The PDK used here is IHP SG13G2 with a modified .lib file: the timing, capacitance and power values were changed, while the .lef, .gds and wire RC files are unchanged. All results below are for the modified .lib, and differ from what the original PDK gives.

## src/rtl/controller_pkt_serializer.sv

```systemverilog
// controller_pkt_serializer: two-slot ping-pong buffer replaying wide packets as a word stream
module controller_pkt_serializer #(
    parameter int DBITS = 32,
    parameter int LBITS = 4
) (
    input  logic                          clk,
    input  logic                          reset,
    input  logic                          flush,
    input  logic [DBITS*(2**LBITS)-1:0]   pkt_in,
    input  logic [LBITS-1:0]              pkt_len,
    input  logic                          pkt_valid,
    output logic                          pkt_ready,
    output logic [DBITS-1:0]              dout,
    output logic                          dout_valid,
    input  logic                          dout_ready,
    output logic                          dout_last,
    output logic                          empty,
    output logic                          full
);
    localparam int PKT = 2**LBITS;
    typedef logic [PKT-1:0][DBITS-1:0] pkt_t;

    pkt_t             data_q [2];
    pkt_t             data_d [2];
    logic [LBITS:0]   len_q  [2];
    logic [LBITS:0]   len_d  [2];
    logic [1:0]       vld_q, vld_d;
    logic             wr_q, wr_d, rd_q, rd_d;
    logic [LBITS-1:0] idx_q, idx_d;
    logic             accept, xfer;

    assign full       = vld_q[0] & vld_q[1];
    assign empty      = ~vld_q[0] & ~vld_q[1];
    assign pkt_ready  = ~full;
    assign dout_valid = vld_q[rd_q];
    assign dout       = dout_valid ? data_q[rd_q][idx_q] : '0;
    assign dout_last  = dout_valid && ({1'b0, idx_q} == len_q[rd_q] - 1'b1);
    assign accept     = pkt_valid & pkt_ready;
    assign xfer       = dout_valid & dout_ready;

    // Next state: flush wins; otherwise load into the write slot and drain the read slot independently
    always_comb begin
        data_d = data_q;
        len_d  = len_q;
        vld_d  = vld_q;
        wr_d   = wr_q;
        rd_d   = rd_q;
        idx_d  = idx_q;
        if (flush) begin
            data_d[0] = '0;
            data_d[1] = '0;
            vld_d     = '0;
            wr_d      = 1'b0;
            rd_d      = 1'b0;
            idx_d     = '0;
        end else begin
            if (accept) begin
                data_d[wr_q] = pkt_in;
                len_d[wr_q]  = (pkt_len == '0) ? (LBITS+1)'(PKT) : {1'b0, pkt_len};
                vld_d[wr_q]  = 1'b1;
                wr_d         = ~wr_q;
            end
            if (xfer && dout_last) begin
                vld_d[rd_q]  = 1'b0;
                data_d[rd_q] = '0;
                idx_d        = '0;
                rd_d         = ~rd_q;
            end else if (xfer) begin
                idx_d = idx_q + 1'b1;
            end
        end
    end

    // State registers with asynchronous clear
    always_ff @(posedge clk or posedge reset) begin
        if (reset) begin
            data_q[0] <= '0;
            data_q[1] <= '0;
            len_q[0]  <= '0;
            len_q[1]  <= '0;
            vld_q     <= '0;
            wr_q      <= 1'b0;
            rd_q      <= 1'b0;
            idx_q     <= '0;
        end else begin
            data_q <= data_d;
            len_q  <= len_d;
            vld_q  <= vld_d;
            wr_q   <= wr_d;
            rd_q   <= rd_d;
            idx_q  <= idx_d;
        end
    end
endmodule

```

## config.mk

```make
export PLATFORM = ihp-sg13g2
export DESIGN_NAME = controller_pkt_serializer
export DESIGN_NICKNAME = d
export VERILOG_FILES = /design/src/rtl/controller_pkt_serializer.sv
export SDC_FILE = /design/constraint.sdc
export NUM_CORES = 2
export LEC_CHECK = 0
export BUFFER_PORTS_ARGS = -buffer_cell sg13g2_buf_2
export CELL_PAD_IN_SITES_DETAIL_PLACEMENT = 1
export CELL_PAD_IN_SITES_GLOBAL_PLACEMENT = 1
export CORE_UTILIZATION = 45
export CTS_CLUSTER_SIZE = 8
export DETAILED_ROUTE_END_ITERATION = 10
export GPL_TIMING_DRIVEN = 0
export HOLD_SLACK_MARGIN = 0.06
export LIB_FILES = /design/modified/sg13g2_stdcell_typ_1p20V_25C.lib
export PLACE_DENSITY_LB_ADDON = 0.1
export SLEW_MARGIN = 30
export SYNTH_ARGS = -nofsm -noshare
export SYNTH_HDL_FRONTEND = slang
export SYNTH_SLANG_ARGS = --single-unit
export TNS_END_PERCENT = 100
```

## constraint.sdc

```tcl
create_clock -name clk -period 43.3 [get_ports clk]
set_input_delay 2.165 -clock clk [delete_from_list [all_inputs] [get_ports clk]]
set_output_delay 2.165 -clock clk [all_outputs]
set_load 0.02 [all_outputs]
```

## ihp-sg13g2_excerpts/config.mk

```make
# Some lines of ihp-sg13g2/config.mk
# The design's config.mk overrides what is set with ?=.
export DONT_USE_CELLS += \
sg13g2_lgcp_1 \
sg13g2_sighold \
sg13g2_slgcp_1 \
sg13g2_dfrbp_2
export CORE_MARGIN ?= 17.5
export PLACE_DENSITY ?= 0.65
export MIN_ROUTING_LAYER    ?= Metal2
export MAX_ROUTING_LAYER    ?= Metal5
```

## ihp-sg13g2_excerpts/tech.lef

```lef
# Some lines of ihp-sg13g2/lef/sg13g2_tech.lef
LAYER Metal2
  TYPE ROUTING ;
  DIRECTION VERTICAL ;
  PITCH 0.48 ;
  WIDTH 0.20 ;
END Metal2
LAYER Metal3
  TYPE ROUTING ;
  DIRECTION HORIZONTAL ;
  PITCH 0.42 ;
  WIDTH 0.20 ;
END Metal3
LAYER Metal4
  TYPE ROUTING ;
  DIRECTION VERTICAL ;
  PITCH 0.48 ;
  WIDTH 0.20 ;
END Metal4
LAYER Metal5
  TYPE ROUTING ;
  DIRECTION HORIZONTAL ;
  PITCH 0.42 ;
  WIDTH 0.20 ;
END Metal5
# Some lines of ihp-sg13g2/lef/sg13g2_stdcell.lef
SITE CoreSite
  CLASS CORE ;
  SIZE 0.48 BY 3.78 ;
END CoreSite
```

## ihp-sg13g2_excerpts/setRC.tcl

```tcl
# Some lines of ihp-sg13g2/setRC.tcl
# Resistance in kohm and capacitance in pF, per um of wire. Final timing uses extracted values instead.
set_layer_rc -layer Metal2 -resistance 2.53519E-03 -capacitance 1.69121E-04
set_layer_rc -layer Metal3 -resistance 1.54329E-03 -capacitance 1.82832E-04
set_layer_rc -layer Metal4 -resistance 6.31424E-04 -capacitance 1.66454E-04
set_layer_rc -layer Metal5 -resistance 6.84051E-04 -capacitance 8.57431E-05
set_wire_rc -signal -resistance 2.07259E-03 -capacitance 1.73072E-04
set_wire_rc -clock -resistance 2.48603E-03 -capacitance 1.44812E-04
```

## ihp-sg13g2_excerpts/modified/cells.lib

```liberty
/* modified .lib: these are not the original PDK's values */
/* Excerpt of the modified library that the flow read. Cells: for some kinds of gate, the type with
   the most total area after synthesis. It also covers part of the worst setup path after layout.
   Some of that path's arcs have their delay table, with only the index points near the path's slews
   and loads. Of an arc's conditions, only those that set its delay on the path are kept. Further
   tables are examples, with their first few index points only. Other cells, attributes and tables
   are omitted. */
/* /design/modified/sg13g2_stdcell_typ_1p20V_25C.lib (modified) */
library (sg13g2_stdcell_typ_1p20V_25C) {
  delay_model : table_lookup;
  capacitive_load_unit (1,pf);
  leakage_power_unit : "1pW";
  time_unit : "1ns";
  voltage_unit : "1V";
  nom_voltage : 1.2;
  power_lut_template (POWER_7x7ds1) {
    variable_1 : input_transition_time;
    variable_2 : total_output_net_capacitance;
  }
  lu_table_template (TIMING_DELAY_7x7ds1) {
    variable_1 : input_net_transition;
    variable_2 : total_output_net_capacitance;
  }
  power_lut_template (passive_POWER_7x1ds1) {
    variable_1 : input_transition_time;
  }
  cell (sg13g2_a21oi_1) {
    area : 9.072;
    cell_leakage_power : 180.874;
    pin (Y) {
      direction : "output";
      function : "!((A1*A2)+B1)";
    }
    pin (A1) {
      direction : "input";
      capacitance : 0.00325503;
      rise_capacitance : 0.00322479;
      fall_capacitance : 0.00328527;
    }
    pin (A2) {
      direction : "input";
      capacitance : 0.00329345;
      rise_capacitance : 0.00334349;
      fall_capacitance : 0.00324341;
    }
    pin (B1) {
      direction : "input";
      capacitance : 0.00310855;
      rise_capacitance : 0.0031847;
      fall_capacitance : 0.00303241;
    }
  }
  cell (sg13g2_a22oi_1) {
    area : 10.8486;
    pin (Y) {
      direction : "output";
      function : "!((A1*A2)+(B1*B2))";
      timing () {
        related_pin : "B1";
        timing_sense : negative_unate;
        timing_type : combinational;
        when : "(A1 * !A2)";
        cell_rise (TIMING_DELAY_7x7ds1) {
          index_1 ("0.0966, 0.174, 0.3294");
          index_2 ("0.001, 0.0234");
          values ( \
            "0.115624, 0.2973", \
            "0.143158, 0.342717", \
            "0.181368, 0.423869" \
          );
        }
      }
    }
    pin (A1) {
      direction : "input";
      capacitance : 0.0033519;
      rise_capacitance : 0.00332702;
      fall_capacitance : 0.00337678;
    }
    pin (A2) {
      direction : "input";
      capacitance : 0.00334335;
      rise_capacitance : 0.00339882;
      fall_capacitance : 0.00328788;
    }
    pin (B1) {
      direction : "input";
      capacitance : 0.0032809;
      rise_capacitance : 0.00342905;
      fall_capacitance : 0.00313276;
    }
    pin (B2) {
      direction : "input";
      capacitance : 0.00325662;
      rise_capacitance : 0.00332509;
      fall_capacitance : 0.00318816;
    }
  }
  cell (sg13g2_and2_1) {
    area : 9.072;
    cell_leakage_power : 334.392;
    pin (X) {
      direction : "output";
      function : "(A*B)";
      timing () {
        related_pin : "A";
        timing_sense : positive_unate;
        timing_type : combinational;
        cell_rise (TIMING_DELAY_7x7ds1) {
          index_1 ("0.0186, 0.0966, 0.174");
          index_2 ("0.001, 0.0234");
          values ( \
            "0.0649715, 0.13238", \
            "0.0965175, 0.16488", \
            "0.117219, 0.186391" \
          );
        }
      }
    }
    pin (A) {
      direction : "input";
      capacitance : 0.00391554;
      rise_capacitance : 0.00391833;
      fall_capacitance : 0.00391274;
    }
    pin (B) {
      direction : "input";
      capacitance : 0.00390562;
      rise_capacitance : 0.00398783;
      fall_capacitance : 0.00382342;
    }
  }
  cell (sg13g2_buf_16) {
    area : 45.36;
    cell_leakage_power : 2119.65;
    pin (X) {
      direction : "output";
      function : "A";
      timing () {
        related_pin : "A";
        timing_sense : positive_unate;
        timing_type : combinational;
        cell_rise (TIMING_DELAY_7x7ds1) {
          index_1 ("0.0966, 0.174, 0.3294");
          index_2 ("0.001, 0.3744");
          values ( \
            "0.12731, 0.229535", \
            "0.160515, 0.265483", \
            "0.208804, 0.319561" \
          );
        }
      }
    }
    pin (A) {
      direction : "input";
      capacitance : 0.0226764;
      rise_capacitance : 0.0230566;
      fall_capacitance : 0.0222961;
    }
  }
  cell (sg13g2_dfrbpq_1) {
    area : 48.9888;
    cell_leakage_power : 663.671;
    pin (Q) {
      direction : "output";
      function : "IQ";
      timing () {
        related_pin : "CLK";
        timing_sense : non_unate;
        timing_type : rising_edge;
        cell_rise (TIMING_DELAY_7x7ds1) {
          index_1 ("0.0186, 0.0966, 0.174");
          index_2 ("0.001, 0.0234, 0.039");
          values ( \
            "0.151623, 0.214909, 0.256926", \
            "0.188067, 0.251911, 0.29404", \
            "0.212965, 0.276693, 0.318811" \
          );
        }
      }
    }
    pin (CLK) {
      direction : "input";
      capacitance : 0.00326822;
      rise_capacitance : 0.00350383;
      fall_capacitance : 0.00299334;
      internal_power () {
        rise_power (passive_POWER_7x1ds1) {
          index_1 ("0.0186, 0.0966");
          values ( \
            "0.00706995, 0.00682272" \
          );
        }
      }
    }
    pin (D) {
      direction : "input";
      capacitance : 0.00167515;
      rise_capacitance : 0.00166325;
      fall_capacitance : 0.00168707;
    }
    pin (RESET_B) {
      direction : "input";
      capacitance : 0.00600226;
      rise_capacitance : 0.00601398;
      fall_capacitance : 0.00599249;
    }
    ff (IQ,IQN) {
      clear : "RESET_B'";
      clocked_on : "CLK";
      next_state : "D";
    }
  }
  cell (sg13g2_inv_1) {
    area : 5.4432;
    cell_leakage_power : 85.6844;
    pin (Y) {
      direction : "output";
      function : "!(A)";
      timing () {
        related_pin : "A";
        timing_sense : negative_unate;
        timing_type : combinational;
        cell_fall (TIMING_DELAY_7x7ds1) {
          index_1 ("0.0966, 0.174, 0.3294");
          index_2 ("0.001, 0.0234, 0.039");
          values ( \
            "0.0436526, 0.129635, 0.17103", \
            "0.0554475, 0.167085, 0.215789", \
            "0.0703649, 0.223124, 0.285954" \
          );
        }
      }
    }
    pin (A) {
      direction : "input";
      capacitance : 0.00398576;
      rise_capacitance : 0.00405769;
      fall_capacitance : 0.00391384;
    }
  }
  cell (sg13g2_mux4_1) {
    area : 38.1024;
    cell_leakage_power : 990.397;
    pin (X) {
      direction : "output";
      function : "(A0*(!S0*!S1))+(A1*(S0*!S1))+(A2*(!S0*S1))+(A3*(S0*S1))";
      timing () {
        related_pin : "A1";
        timing_sense : positive_unate;
        timing_type : combinational;
        cell_fall (TIMING_DELAY_7x7ds1) {
          index_1 ("0.0966, 0.174, 0.3294");
          index_2 ("0.001, 0.0234");
          values ( \
            "0.342358, 0.484055", \
            "0.385712, 0.52845", \
            "0.456814, 0.603559" \
          );
        }
      }
      internal_power () {
        related_pin : "S1";
        rise_power (POWER_7x7ds1) {
          index_1 ("0.0186, 0.0966, 0.174");
          index_2 ("0.001, 0.0234");
          values ( \
            "0.00572608, 0.00595647", \
            "0.005952, 0.00623105", \
            "0.0061614, 0.00637246" \
          );
        }
      }
    }
    pin (A0) {
      direction : "input";
      capacitance : 0.00353365;
      rise_capacitance : 0.00358887;
      fall_capacitance : 0.00347843;
    }
    pin (A1) {
      direction : "input";
      capacitance : 0.00350487;
      rise_capacitance : 0.0035567;
      fall_capacitance : 0.00345305;
    }
    pin (A2) {
      direction : "input";
      capacitance : 0.00353193;
      rise_capacitance : 0.00358496;
      fall_capacitance : 0.00347891;
    }
    pin (A3) {
      direction : "input";
      capacitance : 0.00361037;
      rise_capacitance : 0.00366191;
      fall_capacitance : 0.00355882;
    }
    pin (S0) {
      direction : "input";
      capacitance : 0.010476;
      rise_capacitance : 0.0124849;
      fall_capacitance : 0.00846696;
    }
    pin (S1) {
      direction : "input";
      capacitance : 0.00637292;
      rise_capacitance : 0.00644309;
      fall_capacitance : 0.00630276;
    }
  }
  cell (sg13g2_nand2_1) {
    area : 7.2576;
    cell_leakage_power : 121.056;
    pin (Y) {
      direction : "output";
      function : "!(A*B)";
      timing () {
        related_pin : "A";
        timing_sense : negative_unate;
        timing_type : combinational;
        cell_rise (TIMING_DELAY_7x7ds1) {
          index_1 ("0.0186, 0.0966");
          index_2 ("0.001, 0.0234");
          values ( \
            "0.0229452, 0.0877289", \
            "0.0441427, 0.130808" \
          );
        }
      }
    }
    pin (A) {
      direction : "input";
      capacitance : 0.00314566;
      rise_capacitance : 0.00319113;
      fall_capacitance : 0.0031002;
    }
    pin (B) {
      direction : "input";
      capacitance : 0.00324615;
      rise_capacitance : 0.00337467;
      fall_capacitance : 0.00311762;
    }
  }
  cell (sg13g2_nor3_2) {
    area : 16.3296;
    cell_leakage_power : 280.422;
    pin (Y) {
      direction : "output";
      function : "!(A+B+C)";
      timing () {
        related_pin : "A";
        timing_sense : negative_unate;
        timing_type : combinational;
        cell_rise (TIMING_DELAY_7x7ds1) {
          index_1 ("0.0186, 0.0966, 0.174");
          index_2 ("0.001, 0.0468, 0.078");
          values ( \
            "0.0768024, 0.301964, 0.453012", \
            "0.104379, 0.332058, 0.483652", \
            "0.120753, 0.355969, 0.507607" \
          );
        }
      }
      internal_power () {
        related_pin : "C";
        rise_power (POWER_7x7ds1) {
          index_1 ("0.0186, 0.0966");
          index_2 ("0.001, 0.0468");
          values ( \
            "0.00387212, 0.0043907", \
            "0.00375377, 0.00409034" \
          );
        }
      }
    }
    pin (A) {
      direction : "input";
      capacitance : 0.00829395;
      rise_capacitance : 0.00819923;
      fall_capacitance : 0.00838868;
    }
    pin (B) {
      direction : "input";
      capacitance : 0.00828259;
      rise_capacitance : 0.00828022;
      fall_capacitance : 0.00828495;
    }
    pin (C) {
      direction : "input";
      capacitance : 0.00802346;
      rise_capacitance : 0.00827014;
      fall_capacitance : 0.00777678;
    }
  }
  cell (sg13g2_o21ai_1) {
    area : 9.072;
    cell_leakage_power : 160.833;
    pin (Y) {
      direction : "output";
      function : "!((A1+A2)*B1)";
      timing () {
        related_pin : "A1";
        timing_sense : negative_unate;
        timing_type : combinational;
        cell_rise (TIMING_DELAY_7x7ds1) {
          index_1 ("0.0186, 0.0966, 0.174");
          index_2 ("0.001, 0.0234");
          values ( \
            "0.119646, 0.400292", \
            "0.170673, 0.458297", \
            "0.203852, 0.507939" \
          );
        }
      }
    }
    pin (A1) {
      direction : "input";
      capacitance : 0.0047876;
      rise_capacitance : 0.00491914;
      fall_capacitance : 0.00465607;
    }
    pin (A2) {
      direction : "input";
      capacitance : 0.00474365;
      rise_capacitance : 0.00500911;
      fall_capacitance : 0.0044782;
    }
    pin (B1) {
      direction : "input";
      capacitance : 0.00455767;
      rise_capacitance : 0.00468546;
      fall_capacitance : 0.00442989;
    }
  }
  cell (sg13g2_or2_1) {
    area : 9.072;
    cell_leakage_power : 205.662;
    pin (X) {
      direction : "output";
      function : "(A+B)";
      timing () {
        related_pin : "A";
        timing_sense : positive_unate;
        timing_type : combinational;
        cell_rise (TIMING_DELAY_7x7ds1) {
          index_1 ("0.0186, 0.0966");
          index_2 ("0.001, 0.0234");
          values ( \
            "0.0569304, 0.123564", \
            "0.0944657, 0.161628" \
          );
        }
      }
    }
    pin (A) {
      direction : "input";
      capacitance : 0.00283906;
      rise_capacitance : 0.00282819;
      fall_capacitance : 0.00284992;
    }
    pin (B) {
      direction : "input";
      capacitance : 0.00264169;
      rise_capacitance : 0.0027013;
      fall_capacitance : 0.00258206;
    }
  }
  cell (sg13g2_xor2_1) {
    area : 14.5152;
    cell_leakage_power : 203.299;
    pin (X) {
      direction : "output";
      function : "(A^B)";
      timing () {
        related_pin : "A";
        timing_sense : non_unate;
        timing_type : combinational;
        cell_rise (TIMING_DELAY_7x7ds1) {
          index_1 ("0.0186, 0.0966, 0.174");
          index_2 ("0.001, 0.0234");
          values ( \
            "0.0640116, 0.207827", \
            "0.0952002, 0.243906", \
            "0.114287, 0.274277" \
          );
        }
      }
    }
    pin (A) {
      direction : "input";
      capacitance : 0.00861791;
      rise_capacitance : 0.00872048;
      fall_capacitance : 0.00851532;
    }
    pin (B) {
      direction : "input";
      capacitance : 0.00770341;
      rise_capacitance : 0.00782516;
      fall_capacitance : 0.00758168;
    }
  }
}
```

(results with the modified .lib)
# [Yosys cells after proc, flatten, opt, wreduce, memory -nomap -nowiden]
# Index checks and enable logic that the tools add are counted.
[classes] n_addsub=2 magnitude_cmp=9 n_eq_ne=1 muxes=39 n_bitwise=17 reduce_logical=11
[op_table] cell="$mux 1024" n=4
[op_table] cell="$mux 512" n=5
[op_table] cell="$and 1024x1024->1024" n=1
[op_table] cell="$bwmux 1024" n=1
[op_table] cell="$demux 512 s1" n=2
[op_table] cell="$not 1024->1024" n=1
[op_table] cell="$bmux 32 s4" n=1
[op_table] cell="$mux 32" n=2
[op_table] cell="$mux 5" n=5
[op_table] cell="$mux 4" n=3
[op_table] cell="$bwmux 10" n=1
[op_table] cell="$mux 1" n=8
[op_table] cell="$mux 2" n=4
[op_table] cell="$logic_and 1x1->1" n=6
[op_table] cell="$not 1->1" n=6
[op_table] cell="$demux 5 s1" n=1
[op_table] cell="$eq 4x5->1" n=1
[op_table] cell="$lt 4x5->1 const B" n=1
[op_table] cell="$sub 5x1->5 const B" n=1
[op_table] cell="$add 4x1->4 const B" n=1
[op_table] cell="$and 1x1->1" n=4
[op_table] cell="$ge 2x2->1 const B" n=2
[op_table] cell="$logic_not 4->1" n=1
[op_table] cell="$lt 1x2->1 const B" n=2
[op_table] cell="other kinds (10)" n=15
[word_totals] ff_bits=1042 input_bits=521 output_inout_bits=37 wordCells=117

# [Depth between registers and ports, before layout]
[logic_depth] depth_word=11 ltp_mapped=12 depth_no_buf=6

# [Least setup slack after synthesis]
# No wires, ideal clock.
[synth_path] kind="register -> output" start="register rd_q" end="output dout[10]" arrival_ns=2.108 required_ns=41.135 setup_slack_ns=39.027 path_stages_with_launch=9 n_path_buf=4 cell_sequence="dfrbpq_1 -> buf_16 -> buf_8 -> buf_8 -> buf_2 -> mux4_1 -> mux4_1 -> a22oi_1 -> inv_1"
[synth_via] elab_chain_len=7 elab_cells_between_ends=9 classes_between="mux: 8; bitwise: 1"
[synth_lines] element="start, declared" line_no="28" text="logic wr_q, wr_d, rd_q, rd_d;"
[synth_lines] element="start signal, assigned" line_no="90" text="rd_q <= rd_d;"
[synth_lines] element="$not 1->2 (implied by the code)" line_no="36" text="assign dout = dout_valid ? data_q[rd_q][idx_q] : '0;"
[synth_lines] element="$mux 512 (implied by the code) (3 in series)" line_no="36"
[synth_lines] element="$bmux 32 s4" line_no="36"
[synth_lines] element="$mux 32 (implied by the code)" line_no="36"
[synth_lines] element="$mux 32 (*)" line_no="36"
[synth_lines] element="end, declared" line_no="13" text="output logic [DBITS-1:0] dout,"
# Mark *: on every way between the ends. The rest lies on a longest branch, timed or not. The select of a mux whose other input is x is not followed.

# [Final worst setup path]
[layout_path] start="register rd_q" end="output dout[26]"
# The elaborated chain is that of the path after synthesis.

# [The excerpt's cells in the synthesized netlist]
[synth_cells_by_type] lib_cell="dfrbpq_1" n=1042 total_area_um2=51046.3
[synth_cells_by_type] lib_cell="nor3_2" n=800 total_area_um2=13063.7
[synth_cells_by_type] lib_cell="mux4_1" n=320 total_area_um2=12192.8
[synth_cells_by_type] lib_cell="and2_1" n=1029 total_area_um2=9335.1
[synth_cells_by_type] lib_cell="a21oi_1" n=1028 total_area_um2=9326.0
[synth_cells_by_type] lib_cell="buf_16" n=108 total_area_um2=4898.9
[synth_cells_by_type] lib_cell="a22oi_1" n=35 total_area_um2=379.7
[synth_cells_by_type] lib_cell="inv_1" n=34 total_area_um2=185.1
[synth_cells_by_type] lib_cell="nand2_1" n=7 total_area_um2=50.8
[synth_cells_by_type] lib_cell="o21ai_1" n=5 total_area_um2=45.4
[synth_cells_by_type] lib_cell="xor2_1" n=3 total_area_um2=43.5
[synth_cells_by_type] lib_cell="or2_1" n=2 total_area_um2=18.1
[synth_cells_by_type] lib_cell="types not in the excerpt (19)" n=723 total_area_um2=6442.9
[synth_cells_by_type] lib_cell="all cells" n=5136 total_area_um2=107028.3

# [Cell delays on the worst setup path of the routed design]
# With extracted wires. A load is pins plus wire; the timer also models wire resistance, so a delay can differ from the table's value at that load.
[layout_launch] kind="register -> output" launch_clk_at_ns=0.6541
[layout_arcs] lib_cell="dfrbpq_1" arc="CLK to Q" edge_in_out="rise to rise" input_wire_delay_ns=0.0000 input_transition_ns=0.0355 output_load_pF=0.0236 arc_delay_ns=0.2233
[layout_arcs] lib_cell="buf_16" arc="A to X" edge_in_out="rise to rise" input_wire_delay_ns=0.0001 input_transition_ns=0.0986 output_load_pF=0.0598 arc_delay_ns=0.1439
[layout_arcs] lib_cell="buf_8" arc="A to X" edge_in_out="rise to rise" input_wire_delay_ns=0.0011 input_transition_ns=0.0427 output_load_pF=0.0147 arc_delay_ns=0.0992
[layout_arcs] lib_cell="buf_1" arc="A to X" edge_in_out="rise to rise" input_wire_delay_ns=0.0001 input_transition_ns=0.0297 output_load_pF=0.0554 arc_delay_ns=0.2844
[layout_arcs] lib_cell="buf_8" arc="A to X" edge_in_out="rise to rise" input_wire_delay_ns=0.0004 input_transition_ns=0.3122 output_load_pF=0.1595 arc_delay_ns=0.2931
[layout_arcs] lib_cell="buf_8" arc="A to X" edge_in_out="rise to rise" input_wire_delay_ns=0.0011 input_transition_ns=0.1331 output_load_pF=0.0780 arc_delay_ns=0.1844
[layout_arcs] lib_cell="buf_1" arc="A to X" edge_in_out="rise to rise" input_wire_delay_ns=0.0018 input_transition_ns=0.0733 output_load_pF=0.1279 arc_delay_ns=0.5826
[layout_arcs] lib_cell="buf_4" arc="A to X" edge_in_out="rise to rise" input_wire_delay_ns=0.0048 input_transition_ns=0.7088 output_load_pF=0.0929 arc_delay_ns=0.4794
[layout_arcs] lib_cell="buf_1" arc="A to X" edge_in_out="rise to rise" input_wire_delay_ns=0.0046 input_transition_ns=0.1673 output_load_pF=0.1324 arc_delay_ns=0.6363
[layout_arcs] lib_cell="mux4_1" arc="S0 to X" edge_in_out="rise to fall" input_wire_delay_ns=0.0098 input_transition_ns=0.7341 output_load_pF=0.0328 arc_delay_ns=0.8345
[layout_arcs] lib_cell="mux4_1" arc="A1 to X" edge_in_out="fall to fall" input_wire_delay_ns=0.0017 input_transition_ns=0.2444 output_load_pF=0.0090 arc_delay_ns=0.4695
[layout_arcs] lib_cell="a22oi_1" arc="B1 to Y" edge_in_out="fall to rise" input_wire_delay_ns=0.0001 input_transition_ns=0.1231 output_load_pF=0.0052 arc_delay_ns=0.1607
[layout_arcs] lib_cell="inv_1" arc="A to Y" edge_in_out="rise to fall" input_wire_delay_ns=0.0000 input_transition_ns=0.1299 output_load_pF=0.0351 arc_delay_ns=0.1782
[layout_arcs] lib_cell="buf_2" arc="A to X" edge_in_out="fall to fall" input_wire_delay_ns=0.0018 input_transition_ns=0.1420 output_load_pF=0.0271 arc_delay_ns=0.2005
[layout_path_end] arrival_ns=5.4520 required_ns=41.1350 setup_slack_ns=35.6830

(results with the modified .lib)
==> impl_metrics.py <==
metrics = {
    "final_layout": {
        "multi_input_area_mm2": 0.0472,
        "fillCellCount": 14370,
        "final_layout_size_suffix_gt1_share_pct": 26.3,
        "nets": 7102,
        "area_growth_pct": 17.3,
        "regArea_mm2": 0.0510,
        "final_util_pct": 53.3,
        "final_cell_count_no_fill": 6588,
    },
    "routing": {
        "viasPerCell": 7.36,
        "drt_first_iter_violations": 3348,
        "dr.pass1.iters": 7,
        "routedWlPerCell_um": 54.2,
        "num_vias": 48471,
        "drtAntennaViolNets": 0,
        "drc": 0,
        "drt_wl_total_um": 357000,
    },
    "min_path": {
        "hp-class": "reg -> reg",
        "hold_depth": 2,
    },
    "sta": {
        "drv_fanout": 1,
        "rsz0062_at_grt": "no",
        "period_needed_ns": 7.62,
        "slew_viol_final": 0,
        "whs_ns": 0.352,
        "fin_crit_sh_pct": 17.6,
        "hold_viol_final": 0,
        "relSlewSlack_pct": 41.0,
        "max_freq_ghz": 0.131,
        "finalClockSkew_ns": 0.0255,
        "tightest_slew_ns": 1.48,
        "setup_viol_count_final": 0,
        "setup_ws_ns": 35.68,
        "fin_setup_tns_ns": 0,
    },
    "critical_path": {
        "crit_path_end_kind": "output port",
        "crit_fanout": 8,
        "path_depth": 13,
        "worstPathRequired_ns": 41.14,
        "critPathLaunchType": "flop",
        "slowest_delay_ns": 0.83,
        "path_buf_inv": 10,
        "crit_type": "reg -> out",
        "arrival_ns": 5.45,
        "worst-r2r-cell-count": 16,
        "crit_slowest_cell": "mux4_1",
        "cp_top_family": "buffers and inverters",
        "reg2reg_slack_ns": 36.33,
        "path_cells": "buf_16, buf_8, buf_1, buf_8, buf_8, buf_1, buf_4, buf_1, mux4_1, mux4_1, a22oi_1, inv_1, buf_2",
    },
    "synth": {
        "synth_nets": 5657,
        "syn_area_per_cell_um2": 20.8,
        "yosys_warnings": 1,
        "ys_types": 31,
        "ys_seq_area_share_pct": 47.7,
        "syn_area_mm2": 0.107,
        "netlist_top_cells_area": "dfrbpq_1, nor3_2, mux4_1, and2_1, a21oi_1",
        "synth.most_common_cell": "dfrbpq_1",
        "synth_top_area_share_pct": 47.7,
        "yosys-top-cells-count": "dfrbpq_1, and2_1, a21oi_1",
        "synthCells": 5136,
        "ys_seq_elements": 1042,
        "synth_top_flop_cell": "dfrbpq_1",
        "yosysTopAreaCell": "dfrbpq_1",
    },
    "place": {
        "io_buffers": 556,
        "pre_cts_ws_ns": 36.40,
        "hpwlAfterDp_um": 294000,
        "post-place-cells": 6399,
        "gp_congestion": 0.556,
    },
    "cts": {
        "clkSinkCount": 1042,
        "post-cts-setup-buffers": 0,
        "htreeDepth": 5,
        "hold_buffers": 0,
        "clockBufferDepth": 4,
        "cts_tree": "built",
        "cts-root-buf": "buf_16",
        "clock_latency_ns": 0.68,
        "cts_resized": 0,
        "cts_buffers": 180,
        "clk_pin_slew_worst_paths_ns": 0.04,
    },
    "grt": {
        "overflow": 0,
        "grt_usage_pct": 16.4,
        "grt_pass1_vias": 50387,
        "grt_max_degree": 17,
        "antenna_found_initial": 17,
        "grt_pass1_wl_um": 485000,
    },
    "floorplanning": {
        "taps": 0,
        "die_x_um": 523,
        "rows": 128,
        "ios": 558,
        "dieArea_mm2": 0.273,
        "die_h_um": 523,
        "coreArea_mm2": 0.236,
        "start_util_pct": 45.4,
    },
    "run": {
        "drv_cap": 0,
    },
    "status": {
        "status": "finished with violations",
        "violations": "max-fanout violations",
    },
    "power": {
        "ir_drop_mv": 1.69,
        "p_per_area_mw_per_mm2": 14.6,
        "leakage_uw": 12.9,
    },
}
[power breakdown]
group          switching, µW  internal, µW
Sequential              21.4           870
Clock                    376           322
Combinational            176          56.7
Total                    573          1250
[stage by stage]
stage	area, µm²	power, µW
final	126000	1830
after global routing	126000	1870
after CTS	126000	1820
after detailed placement	117000	1130
after global placement	112000	1210
after floorplan	107000	1090
[per-layer routing]
metal | global-route usage [%] | share of wire [%] | up-vias | routed length [µm]
Metal1 | - | - | 22516 | -
Metal2 | 37.7 | 48 | 24341 | 172000
Metal3 | 27.3 | 46 | 1514 | 165000
Metal5 | 0.301 | 0.80 | - | 2850
Metal4 | 1.03 | 4.7 | 100 | 16800
[cell usage in the layout, fill, tap and decap left out, drive strengths merged]
master     synthesis  final
xor2               3      3
nand2b             3      3
or2                2      2
a21o               2      2
o21ai              5      5
nand2              7      7
mux2              15     15
antennanp          0      5
nor3            1029   1029
a21oi           1028   1028
nor2              12     12
nor4               4      4
a221oi             2      2
or3                1      1
xnor2              1      1
inv               35     35
nand3              4      4
mux4             320    320
a22oi             35     35
and2            1029   1029
nand3b             2      2
and3               3      3
nor2b              3      3
dfrbpq          1042   1042
buf              549   1996
[worst register-to-register path, stage delays in order (launching register included)]
cell,delay (ns)
dfrbpq_1,0.22
buf_16,0.14
buf_8,0.10
buf_1,0.28
buf_8,0.29
buf_8,0.19
buf_1,0.58
buf_4,0.48
buf_1,0.64
and3_2,0.34
buf_16,0.14
buf_1,0.84
buf_16,0.38
buf_1,1.12
buf_16,0.42
buf_1,0.51
nor3_2,0.14
[registers in the layout, summed over array words and instances, names as in the netlist]
name / cells
idx_q: 4
len_q: 10
rd_q: 1
data_q: 1024
vld_q: 2
wr_q: 1
[cells by family after synthesis]
kind of cell | count (synthesis) | share of synthesized area, %
AND/OR/NAND/NOR | 2099 | 23.2
flip-flops | 1042 | 47.7
AO/OA/AOI/OAI | 1072 | 9.16
multiplexers | 335 | 11.6
XOR/XNOR | 4 | 0.0542
buffers and inverters | 584 | 8.23
[area by class of cell]
class / instances / share of cell area, %
diodes: 5 / 0.0217
plain buffers: 549 / 6.86
clock buffers: 184 / 6.65
inverters: 35 / 0.153
multi-input cells: 3510 / 37.6
flip-flops and latches: 1042 / 40.6
repair buffers: 1263 / 8.10
[path summary, 6_finish.rpt]
path	start	endpoint
max	rd_q	dout[26]
min	data_q[534]	data_q[534]
max reg2reg	rd_q	data_q[432]
min reg2reg	data_q[534]	data_q[534]
max in group asynchronous	reset	data_q[326]
min in group asynchronous	reset	data_q[651]
Power figures use the tool's default switching activity.
